## src/rtl/regfile_wb_arbiter_if.sv

```systemverilog
// Writeback bus between the two sources (A: ALU, B: load/multiply) and the
// register-file write-port arbiter, including the registered write port itself.
interface regfile_wb_arbiter_if #(
   parameter int ADDR_W = 6,
   parameter int DATA_W = 32
);
   // Handshake: a source raises valid with stable addr/data and holds them until
   // it sees ready high in the same cycle; that cycle is the transfer. Valid never
   // depends on ready, and ready is only ever high while the arbiter is in RUN.
   logic              a_valid;
   logic              a_ready;
   logic [ADDR_W-1:0] a_addr;
   logic [DATA_W-1:0] a_data;
   logic              b_valid;
   logic              b_ready;
   logic [ADDR_W-1:0] b_addr;
   logic [DATA_W-1:0] b_data;
   logic              rf_we;
   logic [ADDR_W-1:0] rf_waddr;
   logic [DATA_W-1:0] rf_wdata;
   logic              init_busy;

   modport master (
      output a_valid, a_addr, a_data, b_valid, b_addr, b_data,
      input  a_ready, b_ready, rf_we, rf_waddr, rf_wdata, init_busy
   );

   modport slave (
      input  a_valid, a_addr, a_data, b_valid, b_addr, b_data,
      output a_ready, b_ready, rf_we, rf_waddr, rf_wdata, init_busy
   );
endinterface

```

## src/rtl/regfile_wb_arbiter.sv

```systemverilog
// Register-file write-port owner: clears all registers after reset, then arbitrates
// A (priority) against B with starvation relief. Optional macro: R0_HARDWIRE_EN.
module regfile_wb_arbiter #(
   parameter int ADDR_W     = 6,
   parameter int DATA_W     = 32,
   parameter int NUM_REGS   = 64,
   parameter int STARVE_MAX = 4
) (
   input  logic       clk,
   input  logic       reset,
   regfile_wb_arbiter_if.slave wb,
   output logic [0:0] state_dbg
);
   localparam int SW = $clog2(STARVE_MAX + 1);

   localparam logic [0:0] S_INIT = 1'b0;
   localparam logic [0:0] S_RUN  = 1'b1;

   logic [0:0]        state;
   logic [ADDR_W-1:0] cnt;
   logic [SW-1:0]     starve;
   logic              grant_a;
   logic              grant_b;
   logic              xfer;
   logic              wr_en_run;
   logic [ADDR_W-1:0] sel_addr;
   logic [DATA_W-1:0] sel_data;

   always_comb begin
      grant_a = 1'b0;
      grant_b = 1'b0;
      if (state == S_RUN) begin
         if (wb.a_valid && !(wb.b_valid && starve == SW'(STARVE_MAX)))
            grant_a = 1'b1;
         else if (wb.b_valid)
            grant_b = 1'b1;
      end
   end

   assign xfer     = grant_a | grant_b;
   assign sel_addr = grant_b ? wb.b_addr : wb.a_addr;
   assign sel_data = grant_b ? wb.b_data : wb.a_data;

`ifdef R0_HARDWIRE_EN
   // Address-0 transfers complete normally but never reach the register file.
   assign wr_en_run = xfer && (sel_addr != '0);
`else
   assign wr_en_run = xfer;
`endif

   assign wb.a_ready  = grant_a;
   assign wb.b_ready  = grant_b;
   assign wb.init_busy = (state == S_INIT);
   assign state_dbg   = state;

   always_ff @(posedge clk) begin
      if (!reset) begin
         state       <= S_INIT;
         cnt         <= '0;
         starve      <= '0;
         wb.rf_we    <= 1'b0;
         wb.rf_waddr <= '0;
         wb.rf_wdata <= '0;
      end else if (state == S_INIT) begin
         wb.rf_we    <= 1'b1;
         wb.rf_waddr <= cnt;
         wb.rf_wdata <= '0;
         starve      <= '0;
         if (cnt == ADDR_W'(NUM_REGS - 1)) begin
            state <= S_RUN;
            cnt   <= '0;
         end else begin
            cnt <= cnt + 1'b1;
         end
      end else begin
         wb.rf_we <= wr_en_run;
         if (wr_en_run) begin
            wb.rf_waddr <= sel_addr;
            wb.rf_wdata <= sel_data;
         end
         // A waiting B ages toward a forced win; any grant or withdrawal resets it.
         if (wb.b_valid && !grant_b)
            starve <= (starve == SW'(STARVE_MAX)) ? starve : starve + 1'b1;
         else
            starve <= '0;
      end
   end
endmodule

```

## src/flat_wrapper.sv

```systemverilog
// flat-port wrapper written by rule: the top's interface ports become plain ports
module regfile_wb_arbiter_flat 
#(
   parameter int ADDR_W     = 6,
   parameter int DATA_W     = 32,
   parameter int NUM_REGS   = 64,
   parameter int STARVE_MAX = 4
)
  (clk, reset, state_dbg, wb_a_valid, wb_a_addr, wb_a_data, wb_b_valid, wb_b_addr, wb_b_data, wb_a_ready, wb_b_ready, wb_rf_we, wb_rf_waddr, wb_rf_wdata, wb_init_busy);
  regfile_wb_arbiter_if #(.ADDR_W(ADDR_W), .DATA_W(DATA_W)) wb_i ();
  input  logic clk;
  input  logic reset;
  output logic [0:0] state_dbg;
  input wire logic [$bits(wb_i.a_valid)-1:0] wb_a_valid;
  input wire logic [$bits(wb_i.a_addr)-1:0] wb_a_addr;
  input wire logic [$bits(wb_i.a_data)-1:0] wb_a_data;
  input wire logic [$bits(wb_i.b_valid)-1:0] wb_b_valid;
  input wire logic [$bits(wb_i.b_addr)-1:0] wb_b_addr;
  input wire logic [$bits(wb_i.b_data)-1:0] wb_b_data;
  output wire logic [$bits(wb_i.a_ready)-1:0] wb_a_ready;
  output wire logic [$bits(wb_i.b_ready)-1:0] wb_b_ready;
  output wire logic [$bits(wb_i.rf_we)-1:0] wb_rf_we;
  output wire logic [$bits(wb_i.rf_waddr)-1:0] wb_rf_waddr;
  output wire logic [$bits(wb_i.rf_wdata)-1:0] wb_rf_wdata;
  output wire logic [$bits(wb_i.init_busy)-1:0] wb_init_busy;
  assign wb_i.a_valid = wb_a_valid;
  assign wb_i.a_addr = wb_a_addr;
  assign wb_i.a_data = wb_a_data;
  assign wb_i.b_valid = wb_b_valid;
  assign wb_i.b_addr = wb_b_addr;
  assign wb_i.b_data = wb_b_data;
  assign wb_a_ready = wb_i.a_ready;
  assign wb_b_ready = wb_i.b_ready;
  assign wb_rf_we = wb_i.rf_we;
  assign wb_rf_waddr = wb_i.rf_waddr;
  assign wb_rf_wdata = wb_i.rf_wdata;
  assign wb_init_busy = wb_i.init_busy;
  regfile_wb_arbiter #(.ADDR_W(ADDR_W), .DATA_W(DATA_W), .NUM_REGS(NUM_REGS), .STARVE_MAX(STARVE_MAX)) u_core (.clk(clk), .reset(reset), .wb(wb_i), .state_dbg(state_dbg));
endmodule
```

## config.mk

```make
export PLATFORM = asap7
export DESIGN_NAME = regfile_wb_arbiter_flat
export DESIGN_NICKNAME = d
export VERILOG_FILES = /design/src/rtl/regfile_wb_arbiter_if.sv /design/src/rtl/regfile_wb_arbiter.sv /design/src/flat_wrapper.sv
export SDC_FILE = /design/constraint.sdc
export NUM_CORES = 1
export LEC_CHECK = 0
export ABC_AREA = 1
export BUFFER_PORTS_ARGS = -buffer_cell BUFx2_ASAP7_75t_R
export CAP_MARGIN = 40
export CORE_MARGIN = 1.5
export CORE_UTILIZATION = 54
export CORNER = TC
export CTS_BUF_LIST = BUFx8_ASAP7_75t_R BUFx16f_ASAP7_75t_R
export CTS_CLUSTER_DIAMETER = 15
export CTS_CLUSTER_SIZE = 12
export DETAILED_ROUTE_END_ITERATION = 8
export PLACE_DENSITY_LB_ADDON = 0.15
export SYNTH_ARGS = -nofsm -noshare
export SYNTH_HDL_FRONTEND = slang
export SYNTH_SLANG_ARGS = --single-unit
export TNS_END_PERCENT = 30
```

## constraint.sdc

```tcl
# times in ps, capacitances in fF
create_clock -name clk -period 500 [get_ports clk]
set_clock_uncertainty 5 [all_clocks]
set_input_delay 0 -clock clk [delete_from_list [all_inputs] [get_ports clk]]
set_output_delay 0 -clock clk [all_outputs]
set_load 2 [all_outputs]
```

[Word level (Yosys, flattened, before mapping)]
Index checks and enable logic that the tools add are counted.
Word-level totals
  flip-flop bits (word level): 49
  bits in latches: 0
  memory bits (writable): 0
  ROM bits: 0
  input port bits: 80
  output and inout port bits: 43
  word-level logic and storage cells: 33
  memories kept: 0
Operators by class
  add/subtract/negate cells: 2
  $mul: 0
  divide/modulo/power cells: 0
  magnitude comparators: 0
  eq/ne operators: 3
  shifts and indexed selects: 0
  muxes and demuxes: 13
  bitwise logic cells: 2
  reductions and logical operators: 7
Operators with widths (number)
  two-way mux 32 bit: 1
  two-way mux 6 bit: 4
  two-way mux 1 bit: 8
  adder 6 x 1 -> 6 bit, second input constant: 1
  equality test 6 bit, second input constant: 1
  adder 3 x 1 -> 3 bit, second input constant: 1
  equality test 3 bit, second input constant: 1
  logical AND 1 bit: 3
  AND reduction 3 bit: 1
  zero test 1 bit: 2
  != test 2 bit, second input constant: 1
  AND reduction 2 bit: 1
  inverter 1 bit: 1
  OR 1 bit: 1

[Logic depth before layout (Yosys ltp)]
Gate-level depths: netlist of the first run.
  word-level depth: 9
  gate-level depth with buffers: 7
  depth with buffers taken out: 6

[Least setup slack after synthesis of the first run]
OpenSTA, ideal clock, no wires.
  path kind: reg2reg
  start point: register u_core.state, in the netlist u_core.state_dbg
  end point: register u_core.wb.rf_wdata[10] (netlist name)
  library setup time: 20.8 ps
  arrival: 217.3 ps
  required time: 474.2 ps
  setup slack: 256.9 ps
  cell stages (with the launch flop): 7
  buffers on the path: 3
  clock period less this slack: 243.1 ps
  cells stage by stage: DFFHQNx1 -> BUFx6f -> AO21x2 -> BUFx12f -> BUFx4f -> AO21x1 -> AOI21x1
On the way
  word-level cells in the longest chain between the ends: 2
  elaborated cells on any way between the ends: 5
  classes of those cells: mux: 3; bitwise: 1; reduce/logical: 1
Ends and longest elaborated chain
  from (decl): RTL line regfile_wb_arbiter.sv:19  | logic [0:0] state;
  from (signal assigned): RTL line regfile_wb_arbiter.sv:58  | state <= S_INIT;
  from (signal assigned): RTL line regfile_wb_arbiter.sv:70  | state <= S_RUN;
  two-way mux 1 bit: RTL line regfile_wb_arbiter.sv:32  | if (state == S_RUN) begin
  two-way mux 32 bit or OR 1 bit (tied branches): RTL line regfile_wb_arbiter.sv:42, regfile_wb_arbiter.sv:40
Parallel ways exist; a longest one is shown, timed or not.
A chain may end at the register's enable or synchronous reset.

[Worst setup path after layout of the first run]
  start point: register u_core.state, in the netlist u_core.state_dbg
  end point: register u_core.wb.rf_wdata[10] (netlist name)
On the way
  word-level cells in the longest chain between the ends: 2
  elaborated cells on any way between the ends: 5
  classes of those cells: mux: 3; bitwise: 1; reduce/logical: 1
Ends and longest elaborated chain (RTL line)
  two-way mux 1 bit: regfile_wb_arbiter.sv:32
  two-way mux 32 bit or OR 1 bit (tied branches): regfile_wb_arbiter.sv:42, regfile_wb_arbiter.sv:40
Parallel ways exist; a longest one is shown, timed or not.

==> out/qor.yml, run 1 <==
status:
  outcome: "finished with violations"
  violations: "negative hold slack"
global_route:
  top_usage_layer: "M3"
  gr-total-overflow: 0
  grt_pass1_vias: 3625
  grt_pass1_wl_mm: 1.67
  gr-usage-m2_pct: 18.4
  grt_usage_pct: 9.39
  globalRoutem4Util_pct: 3.01
  grt_max_degree: 40
  grtUsagem3_pct: 20.4
synth:
  syn_inst: 327
  ys_warn_count: 1
  yosysSeqAreaShare_pct: 36.1
  syn_avg_cell_area_sq_um: 0.121
  ys_types: 29
  syn-cell-area_sq_um: 39.5
  ys.flop_type: "DFFHQNx1"
  syn-num-nets: 407
  ys_seq_elements: 49
  async_flop_share_pct: 0
timing:
  worst_pin_slew_ps: 218
  setup_ws_ps: 155
  finalCritPeriodShare_pct: 69.0
  slew_violations: 0
  max_freq_mhz: 2900
  hold_ws_ps: -1.95
  period_needed_ps: 345
  rsz0062_at_grt: "false"
  tns_ps: 0
  setup_violations: 0
  maxSlewHeadroom_pct: 31.8
  hold_viol_final: 2
detailed_routing:
  vias_per_cell: 6.17
  drt-initial-drc-count: 50
  ant_nets: 0
  drt_wl_total_mm: 1.20
  vias: 4041
  detail_route.first_pass.iterations: 4
  drcViolationCount: 0
  wire_per_inst_um: 1.84
placement:
  place_congestion: 0.516
  dp.final_hpwl_um: 713
  post-place-ws_ps: 180
  port_buffers: 122
  place_area_sq_um: 48.3
clocking:
  postCtsSetupBuffers: 0
  cts_tree: "built"
  clk_latency_ps: 49
  clock-sinks: 49
  root_buffer: "BUFx8"
  clk_path_buf_depth: 2
  numCtsBuffers: 5
  cts_max_level: 2
  clkTransAtPathRegs_ps: 19
floorplanning:
  core_sq_um: 71.4
  rows: 31
  start_util_pct: 55.3
  die_h_um: 11.6
  dieArea_sq_um: 134
  ioPinCount: 123
  die_w_um: 11.6
worst_setup_path:
  slowest_stage: "DFFHQNx1"
  critPathMaxStageDelay_ps: 108
  critPathLaunchType: "flip-flop"
  cp.required_ps: 541
  critPathKind: "flip-flop to flip-flop"
  cp-end-kind: "flip-flop"
  crit_arrival_ps: 386
  path_max_fanout: 32
  worstPathCellList: "NOR2x1 > INVx1 > AO21x1 > AOI21x1 > BUFx2"
final_layout:
  num-fill-cells: 324
  layout.nets: 672
  diodes: 0
  final_area_sq_um: 61.0
  fin_util_pct: 85.5
  area_growth_pct: 54.4
  drive_gt1_share_pct: 51.1
hold_path:
  hp-class: "input pin to flip-flop"
pwr:
  p_per_area_mw_per_mm2: 4150
  peakVddDrop_v: 0.00193
  power_leakage_nw: 57.2
flow_run:
  maxCapViolations: 0
[report_power, final]
part / leakage [nW] / switching (mW) / internal [mW]
Clock: 1.91 / 0.0419 / 0.0498
Combinational: 44.6 / 0.0177 / 0.0262
Sequential: 10.8 / 0.000629 / 0.117
[sequential cells by signal, summed over array words and instances, names as in the netlist]
name / cells
u_core.state_dbg: 1
u_core.wb.rf_waddr: 6
u_core.starve: 3
u_core.wb.rf_wdata: 32
u_core.wb.rf_we: 1
u_core.cnt: 6
[area by class of cell]
class / instances / area, sq um / share of cell area, %
clock inverter: 2 / 0.175 / 0.287
multi-input combinational: 191 / 20.0 / 32.7
tap: 62 / 1.81 / 2.96
sequential: 49 / 14.3 / 23.4
clock buffer: 6 / 1.20 / 1.96
timing repair buffer: 281 / 20.7 / 33.9
inverter: 64 / 2.90 / 4.75
[metal layers]
metal / vias to the layer above / wire, um
M1: 1603 / -
M4: 79 / 125
M2: 2059 / 376
M3: 300 / 622
M6: 0 / 0
M7: - / 0
M5: 0 / 77
[cell usage after synthesis, types with 2 or more instances]
library cell / number / area [sq um]
DFFHQNx1: 49 / 14.3
AND2x2: 3 / 0.262
BUFx2: 11 / 0.802
NAND2x1: 4 / 0.350
AO21x1: 68 / 5.95
NAND3x1: 2 / 0.321
AOI22x1: 3 / 0.437
AND4x1: 2 / 0.204
NOR2x1: 10 / 0.875
BUFx3: 4 / 0.350
OA21x2: 2 / 0.204
INVx1: 60 / 2.62
INVx2: 2 / 0.117
BUFx6f: 5 / 0.729
AND3x1: 5 / 0.437
BUFx4f: 2 / 0.233
AOI21x1: 45 / 5.25
OAI21x1: 39 / 4.55
[worst max-delay path: cells and delay by family, from the launching register on]
family	cells	cell delay (ps)
DFF	1	108
and+or+nand+nor	1	39
buffers and inverters	2	127
AOI/OAI and AO/OA	2	55
[stage by stage]
stage | total power [mW] | cells
after floorplan | 0.136 | 327
after detailed placement | 0.149 | 493
final | 0.253 | 655
after global routing | 0.258 | 655
after CTS | 0.246 | 603
after global placement | 0.149 | 493
[cells by family after synthesis]
kind of cell    after synthesis  share of synthesized area [%]
compound gates              160                           42.5
flops                        49                           36.1
xor+xnor                      1                          0.406
simple gates                 30                           7.64
buf+inv                      87                           13.4
[cell usage in the layout (no fill, tap or decap), drive strengths merged]
cell,Yosys,routed
OA21,2,2
AOI21,45,45
AO21,69,69
NAND3,2,2
NOR2,11,11
AND3,5,5
OA211,1,1
AOI211,1,1
XOR2,1,1
DFFHQN,49,49
AND2,3,3
OAI21,39,39
AOI22,3,3
AND4,2,2
AND5,1,1
BUF,23,287
INV,64,66
NAND2,5,5
NOR3,1,1
[path summary, 6_finish.rpt]
path	from	end	slack (ps)	depth (start not counted)
max	u_core.state_dbg$_SDFF_PN0_	u_core.wb.rf_wdata[10]$_SDFFE_PN0P_	155	5
min	wb_a_data[24]	u_core.wb.rf_wdata[24]$_SDFFE_PN0P_	-2	5
max reg2reg	u_core.state_dbg$_SDFF_PN0_	u_core.wb.rf_wdata[10]$_SDFFE_PN0P_	155	5
min reg2reg	u_core.cnt[4]$_SDFFE_PN0N_	u_core.cnt[4]$_SDFFE_PN0N_	56	1
[timing repair]
action | 4_1_cts | 5_1_grt
hold buffers | 102 | 50
hold endpoints to repair | 44 | 17
resized for setup | 0 | 0
(Power assumes the default switching activity.)
==> inputs of run 2 (changes only) <==
Settings changed: CORE_UTILIZATION 54 to 45.
Clock period 500 ps to 310 ps, I/O delays scaled along.
==> run 2 against run 1 <==
  * The flow still finishes with violations (negative hold slack)
  * Wire length decreased by 12%
  * Count of clock-buffer cells in the layout increased by 1
  * Setup slack got worse by 130 ps
  * Via count decreased by 4.9%
==> out/qor.yml, run 2 (synthesis gave the netlist of run 1 again) <==
status:
  violations: "negative hold slack"
  outcome: "finished with violations"
timing:
  hold_ws_ps: -0.0622
  period_needed_ps: 288
  setup_violations: 0
  slew_violations: 0
  finalCritPeriodShare_pct: 93.0
  hold_viol_final: 1
  max_freq_mhz: 3470
  tns_ps: 0
  rsz0062_at_grt: "false"
  worst_pin_slew_ps: 106
  maxSlewHeadroom_pct: 67.0
final_layout:
  drive_gt1_share_pct: 51.6
  multi_input_comb_area_sq_um: 20.0
  final_area_sq_um: 61.7
  area_growth_pct: 56.2
  fin_util_pct: 72.0
  final_cell_mix: "BUFx2, AO21x1, INVx1"
  regArea_sq_um: 14.3
  regMostFlops: "u_core.wb.rf_wdata"
  num-fill-cells: 481
  final_common_cell: "BUFx2"
  top_regs: "u_core.wb.rf_wdata x32, u_core.cnt x6, u_core.wb.rf_waddr x6"
  diodes: 0
  layout.nets: 678
  largest_register_ffs: 32
floorplanning:
  ioPinCount: 123
  die_h_um: 12.4
  die_w_um: 12.4
  rows: 34
  core_sq_um: 85.8
  start_util_pct: 46.1
  dieArea_sq_um: 153
clocking:
  clk_path_buf_depth: 2
  cts_max_level: 2
  numCtsBuffers: 5
  clock-sinks: 49
  cts_tree: "built"
  postCtsSetupBuffers: 0
  clk_latency_ps: 49
  root_buffer: "BUFx8"
  clkTransAtPathRegs_ps: 18
placement:
  place_area_sq_um: 49.1
  dp.final_hpwl_um: 736
  place_congestion: 0.518
  port_buffers: 122
worst_setup_path:
  cp-end-kind: "output pin"
  path_max_fanout: 25
  critPathKind: "flip-flop to output pin"
  worstPathCellList: "NAND2x2 > NOR3x1 > OAI21x1 > BUFx3 > INVx1 > BUFx2"
  critPathLaunchType: "flip-flop"
  crit_arrival_ps: 283
  slowest_stage: "DFFHQNx1"
  cp.required_ps: 305
  critPathMaxStageDelay_ps: 72
pwr:
  p_per_area_mw_per_mm2: 6650
  peakVddDrop_v: 0.00236
  finalPower_mw: 0.411
  power_leakage_nw: 58.5
detailed_routing:
  drt_wl_total_mm: 1.06
  vias: 3845
  wire_per_inst_um: 1.58
  detail_route.first_pass.iterations: 4
  drcViolationCount: 0
  ant_nets: 0
  vias_per_cell: 5.76
  drt-initial-drc-count: 47
global_route:
  grt_pass1_wl_mm: 1.66
  grt_usage_pct: 8.19
  grt_pass1_vias: 3767
  grt_max_degree: 39
  gr-total-overflow: 0
hold_path:
  hp-class: "input pin to flip-flop"
flow_run:
  maxCapViolations: 0
-- run 2: area by class of cell --
type	count	share of cell area [%]
clock buffers	7	2.22
clock inverters	1	0.118
inverters	64	4.70
multi-input cells	191	32.3
flip-flops and latches	49	23.1
well taps	68	3.21
repair buffers	287	34.3
-- run 2: final timing paths --
path                                                     from                                  to  slack [ps]  cells after the start
worst max-delay path            u_core.starve[0]$_SDFFE_PN0N_                          wb_b_ready          22                      6
worst min-delay path                             wb_a_addr[2]  u_core.wb.rf_waddr[2]$_SDFFE_PN0P_       -0.06                      6
worst max register to register    u_core.state_dbg$_SDFF_PN0_  u_core.wb.rf_waddr[1]$_SDFFE_PN0P_          22                      7
worst min register to register     u_core.cnt[4]$_SDFFE_PN0N_          u_core.cnt[4]$_SDFFE_PN0N_          54                      1
-- run 2: metal layers --
| metal | vias up | routed length, um | track usage [%] | share of wire, % |
|---|---|---|---|---|
| M6 | 0 | 0 | 0 | 0 |
| M2 | 1959 | 365 | 16.8 | 35 |
| M1 | 1615 | - | - | - |
| M5 | 0 | 79 | 3.23 | 7.5 |
| M7 | - | 0 | 0 | 0 |
| M3 | 196 | 503 | 17.0 | 48 |
| M4 | 75 | 107 | 2.78 | 10 |
-- run 2: worst max-delay path: cells and delay by family, from the launching register on --
kind                   cells  cell delay (ps)
flip-flops                 1               72
buffers and inverters      3               93
AO/OA/AOI/OAI              1               17
AND/OR/NAND/NOR            2               41
-- run 2: report_power, final --
group | internal [mW] | switching (mW)
Clock | 0.0890 | 0.0631
Sequential | 0.189 | 0.000972
Combinational | 0.0417 | 0.0271
Total | 0.319 | 0.0912
-- run 2: what timing repair did --
action                                 4_1_cts  5_1_grt
resized for setup                            0        0
hold buffers                               106       47
endpoints found under the hold margin       45       15
-- run 2: through the flow --
step | cells | worst slack (ps)
2_1_floorplan | 327 | 66.9
3_3_place_gp | 506 | 59.1
6_report | 667 | 21.6
5_1_grt | 667 | 13.4
3_5_place_dp | 506 | 54.8
4_1_cts | 620 | 24.0
==> inputs of run 3 (changes only) <==
--- a/constraint.sdc
+++ b/constraint.sdc
@@ -5,2 +5,2 @@
 set_output_delay 0 -clock clk [all_outputs]
-set_load 2 [all_outputs]
+set_load 10 [all_outputs]
==> run 3 against run 2 <==
  * The run still ends with negative hold slack unresolved
  * Largest power group unchanged
  * Maximum frequency down 1.9%
  * Combinational power up 3.5%
  * Final cell count down 0.60%
  * Setup slack worse by 5.7 ps
  * Power down 6.0%
  * Core utilization down 0.65 points
  * Critical path type unchanged
  * Global-route usage down 0.15 points
  * Register-to-register slack about the same
  * Cell area down 0.90%
  * Sequential share of layout area up 0.21 points
  * Wire length unchanged
  * Sequential power about the same
==> out/qor.yml, run 3 (synthesis gave the netlist of run 1 again) <==
final_layout:
  top_regs: "u_core.wb.rf_wdata x32, u_core.cnt x6, u_core.wb.rf_waddr x6"
  layout.nets: 675
  area_growth_pct: 54.8
  final_cell_mix: "BUFx2, AO21x1, INVx1"
  diodes: 0
  final_area_sq_um: 61.2
  drive_gt1_share_pct: 51.1
  largest_register_ffs: 32
  final_common_cell: "BUFx2"
  regMostFlops: "u_core.wb.rf_wdata"
placement:
  port_buffers: 122
  place_area_sq_um: 49.1
  dp.final_hpwl_um: 739
  place_congestion: 0.522
global_route:
  grt_max_degree: 34
  grt_usage_pct: 8.04
  grt_pass1_vias: 3695
  gr-total-overflow: 0
  grt_pass1_wl_mm: 1.61
pwr:
  p_per_area_mw_per_mm2: 6310
  comb_power_share_pct: 18.5
  power_frac_seq_pct: 49.2
  p_switching_mw: 0.0888
  switching_share_pct: 23.0
  peakVddDrop_v: 0.00287
  power_leakage_nw: 57.6
  p_int_mw: 0.297
  p_clk_share_pct: 32.3
detailed_routing:
  drcViolationCount: 0
  vias_per_cell: 5.82
  detail_route.first_pass.iterations: 3
  wire_per_inst_um: 1.59
  ant_nets: 0
  drt_wl_total_mm: 1.06
  vias: 3857
  drt-initial-drc-count: 59
worst_setup_path:
  r2r_slack_ps: 24
  critPathKind: "flip-flop to output pin"
  reg2regPathDepth: 7
  crit_arrival_ps: 289
  r2r-start: "u_core.state_dbg$_SDFF_PN0_"
  r2r_end: "u_core.wb.rf_waddr[1]$_SDFFE_PN0P_"
  cp.required_ps: 305
  critPathLaunchType: "flip-flop"
  cp-end-kind: "output pin"
  path_max_fanout: 25
timing:
  period_needed_ps: 294
  maxSlewHeadroom_pct: 69.6
  hold_viol_final: 4
  slew_violations: 0
  setup_violations: 0
  worst_pin_slew_ps: 97.4
  tns_ps: 0
  max_freq_mhz: 3400
  finalCritPeriodShare_pct: 94.9
  rsz0062_at_grt: "false"
  hold_ws_ps: -2.10
clocking:
  root_buffer: "BUFx8"
  clock-sinks: 49
  cts_tree: "built"
  cts_max_level: 2
  numCtsBuffers: 5
  postCtsSetupBuffers: 0
  clk_path_buf_depth: 2
  clkTransAtPathRegs_ps: 18
  clk_latency_ps: 49
floorplanning:
  dieArea_sq_um: 153
  core_sq_um: 85.8
  die_w_um: 12.4
  start_util_pct: 46.1
  ioPinCount: 123
  die_h_um: 12.4
  rows: 34
status:
  outcome: "finished with violations"
  violations: "negative hold slack"
hold_path:
  hold_end: "u_core.wb.rf_waddr[4]$_SDFFE_PN0P_"
  holdPathStages: 6
  hp-class: "input pin to flip-flop"
  hold_start: "wb_a_addr[4]"
flow_run:
  maxCapViolations: 0
==> run 3: cell types whose count changed in the layout (fill, tap and decap cells not counted) <==
cell / change
BUFx2: -3
BUFx16f: -1
BUFx3: -1
BUFx4: +1
INVx1: +1
INVx3: -1
==> run 3: stage by stage <==
step	hold slack [ps]	power (mW)	setup WS (ps)	cells	util, %
2_1_floorplan	-1.76	0.222	16.6	327	-
3_5_place_dp	21.5	0.244	54.3	506	57.3
5_1_grt	1.18	0.396	5.88	663	71.3
3_3_place_gp	20.9	0.244	57.4	506	57.3
4_1_cts	-30.9	0.380	12.8	617	67.4
6_report	-2.10	0.386	15.9	663	71.3
==> run 3: worst max-delay path by stage <==
stage	slack, ps	startpoint	cells past startpoint	to
2_1_floorplan	17	u_core.state_dbg$_SDFF_PN0_	7	u_core.wb.rf_waddr[0]$_SDFFE_PN0P_
3_3_place_gp	57	u_core.state_dbg$_SDFF_PN0_	5	u_core.cnt[5]$_SDFFE_PN0N_
3_5_place_dp	54	u_core.state_dbg$_SDFF_PN0_	5	u_core.cnt[5]$_SDFFE_PN0N_
4_1_cts	13	u_core.starve[0]$_SDFFE_PN0N_	6	wb_b_ready
5_1_grt	6	u_core.starve[0]$_SDFFE_PN0N_	6	wb_b_ready
6_report	16	u_core.starve[0]$_SDFFE_PN0N_	6	wb_b_ready
==> run 3: worst max-delay path, stage by stage (launching register included) <==
cell	delay [ps]
DFFHQNx1	71
NAND2x2	25
NOR3x1	15
OAI21x1	16
BUFx4	54
INVx1	15
BUFx2	38
==> run 3: cell type report <==
type,instances,area (sq um)
fill,455,24.6
timing repair buffer,284,21.0
multi-input combinational,191,20.0
sequential,49,14.3
inverter,64,2.90
tap,68,1.98
clock buffer,6,1.05
clock inverter,1,0.0437
==> run 3: routing by layer <==
metal | vias to the layer above | track usage (%) | share of wire, % | wire length (um)
M1 | 1608 | - | - | -
M2 | 1983 | 16.6 | 34 | 362
M3 | 192 | 16.1 | 48 | 510
M4 | 74 | 2.46 | 9.2 | 97
M5 | 0 | 4.12 | 8.2 | 87
M6 | 0 | 0 | 0 | 0
M7 | - | 0 | 0 | 0
==> run 3: power by group through the flow <==
stage	sequential, mW	clock, mW	combinational, mW
5_1_grt	0.190	0.131	0.0747
6_report	0.190	0.125	0.0713
3_3_place_gp	0.197	0	0.0472
3_5_place_dp	0.197	0	0.0474
2_1_floorplan	0.196	0	0.0253
4_1_cts	0.190	0.126	0.0634
==> run 3: repair_timing <==
action | 4_1_cts | 5_1_grt
setup endpoints to repair | 0 | 1
endpoints found under the hold margin | 45 | 19
hold buffers | 104 | 46
resized for setup | 0 | 1
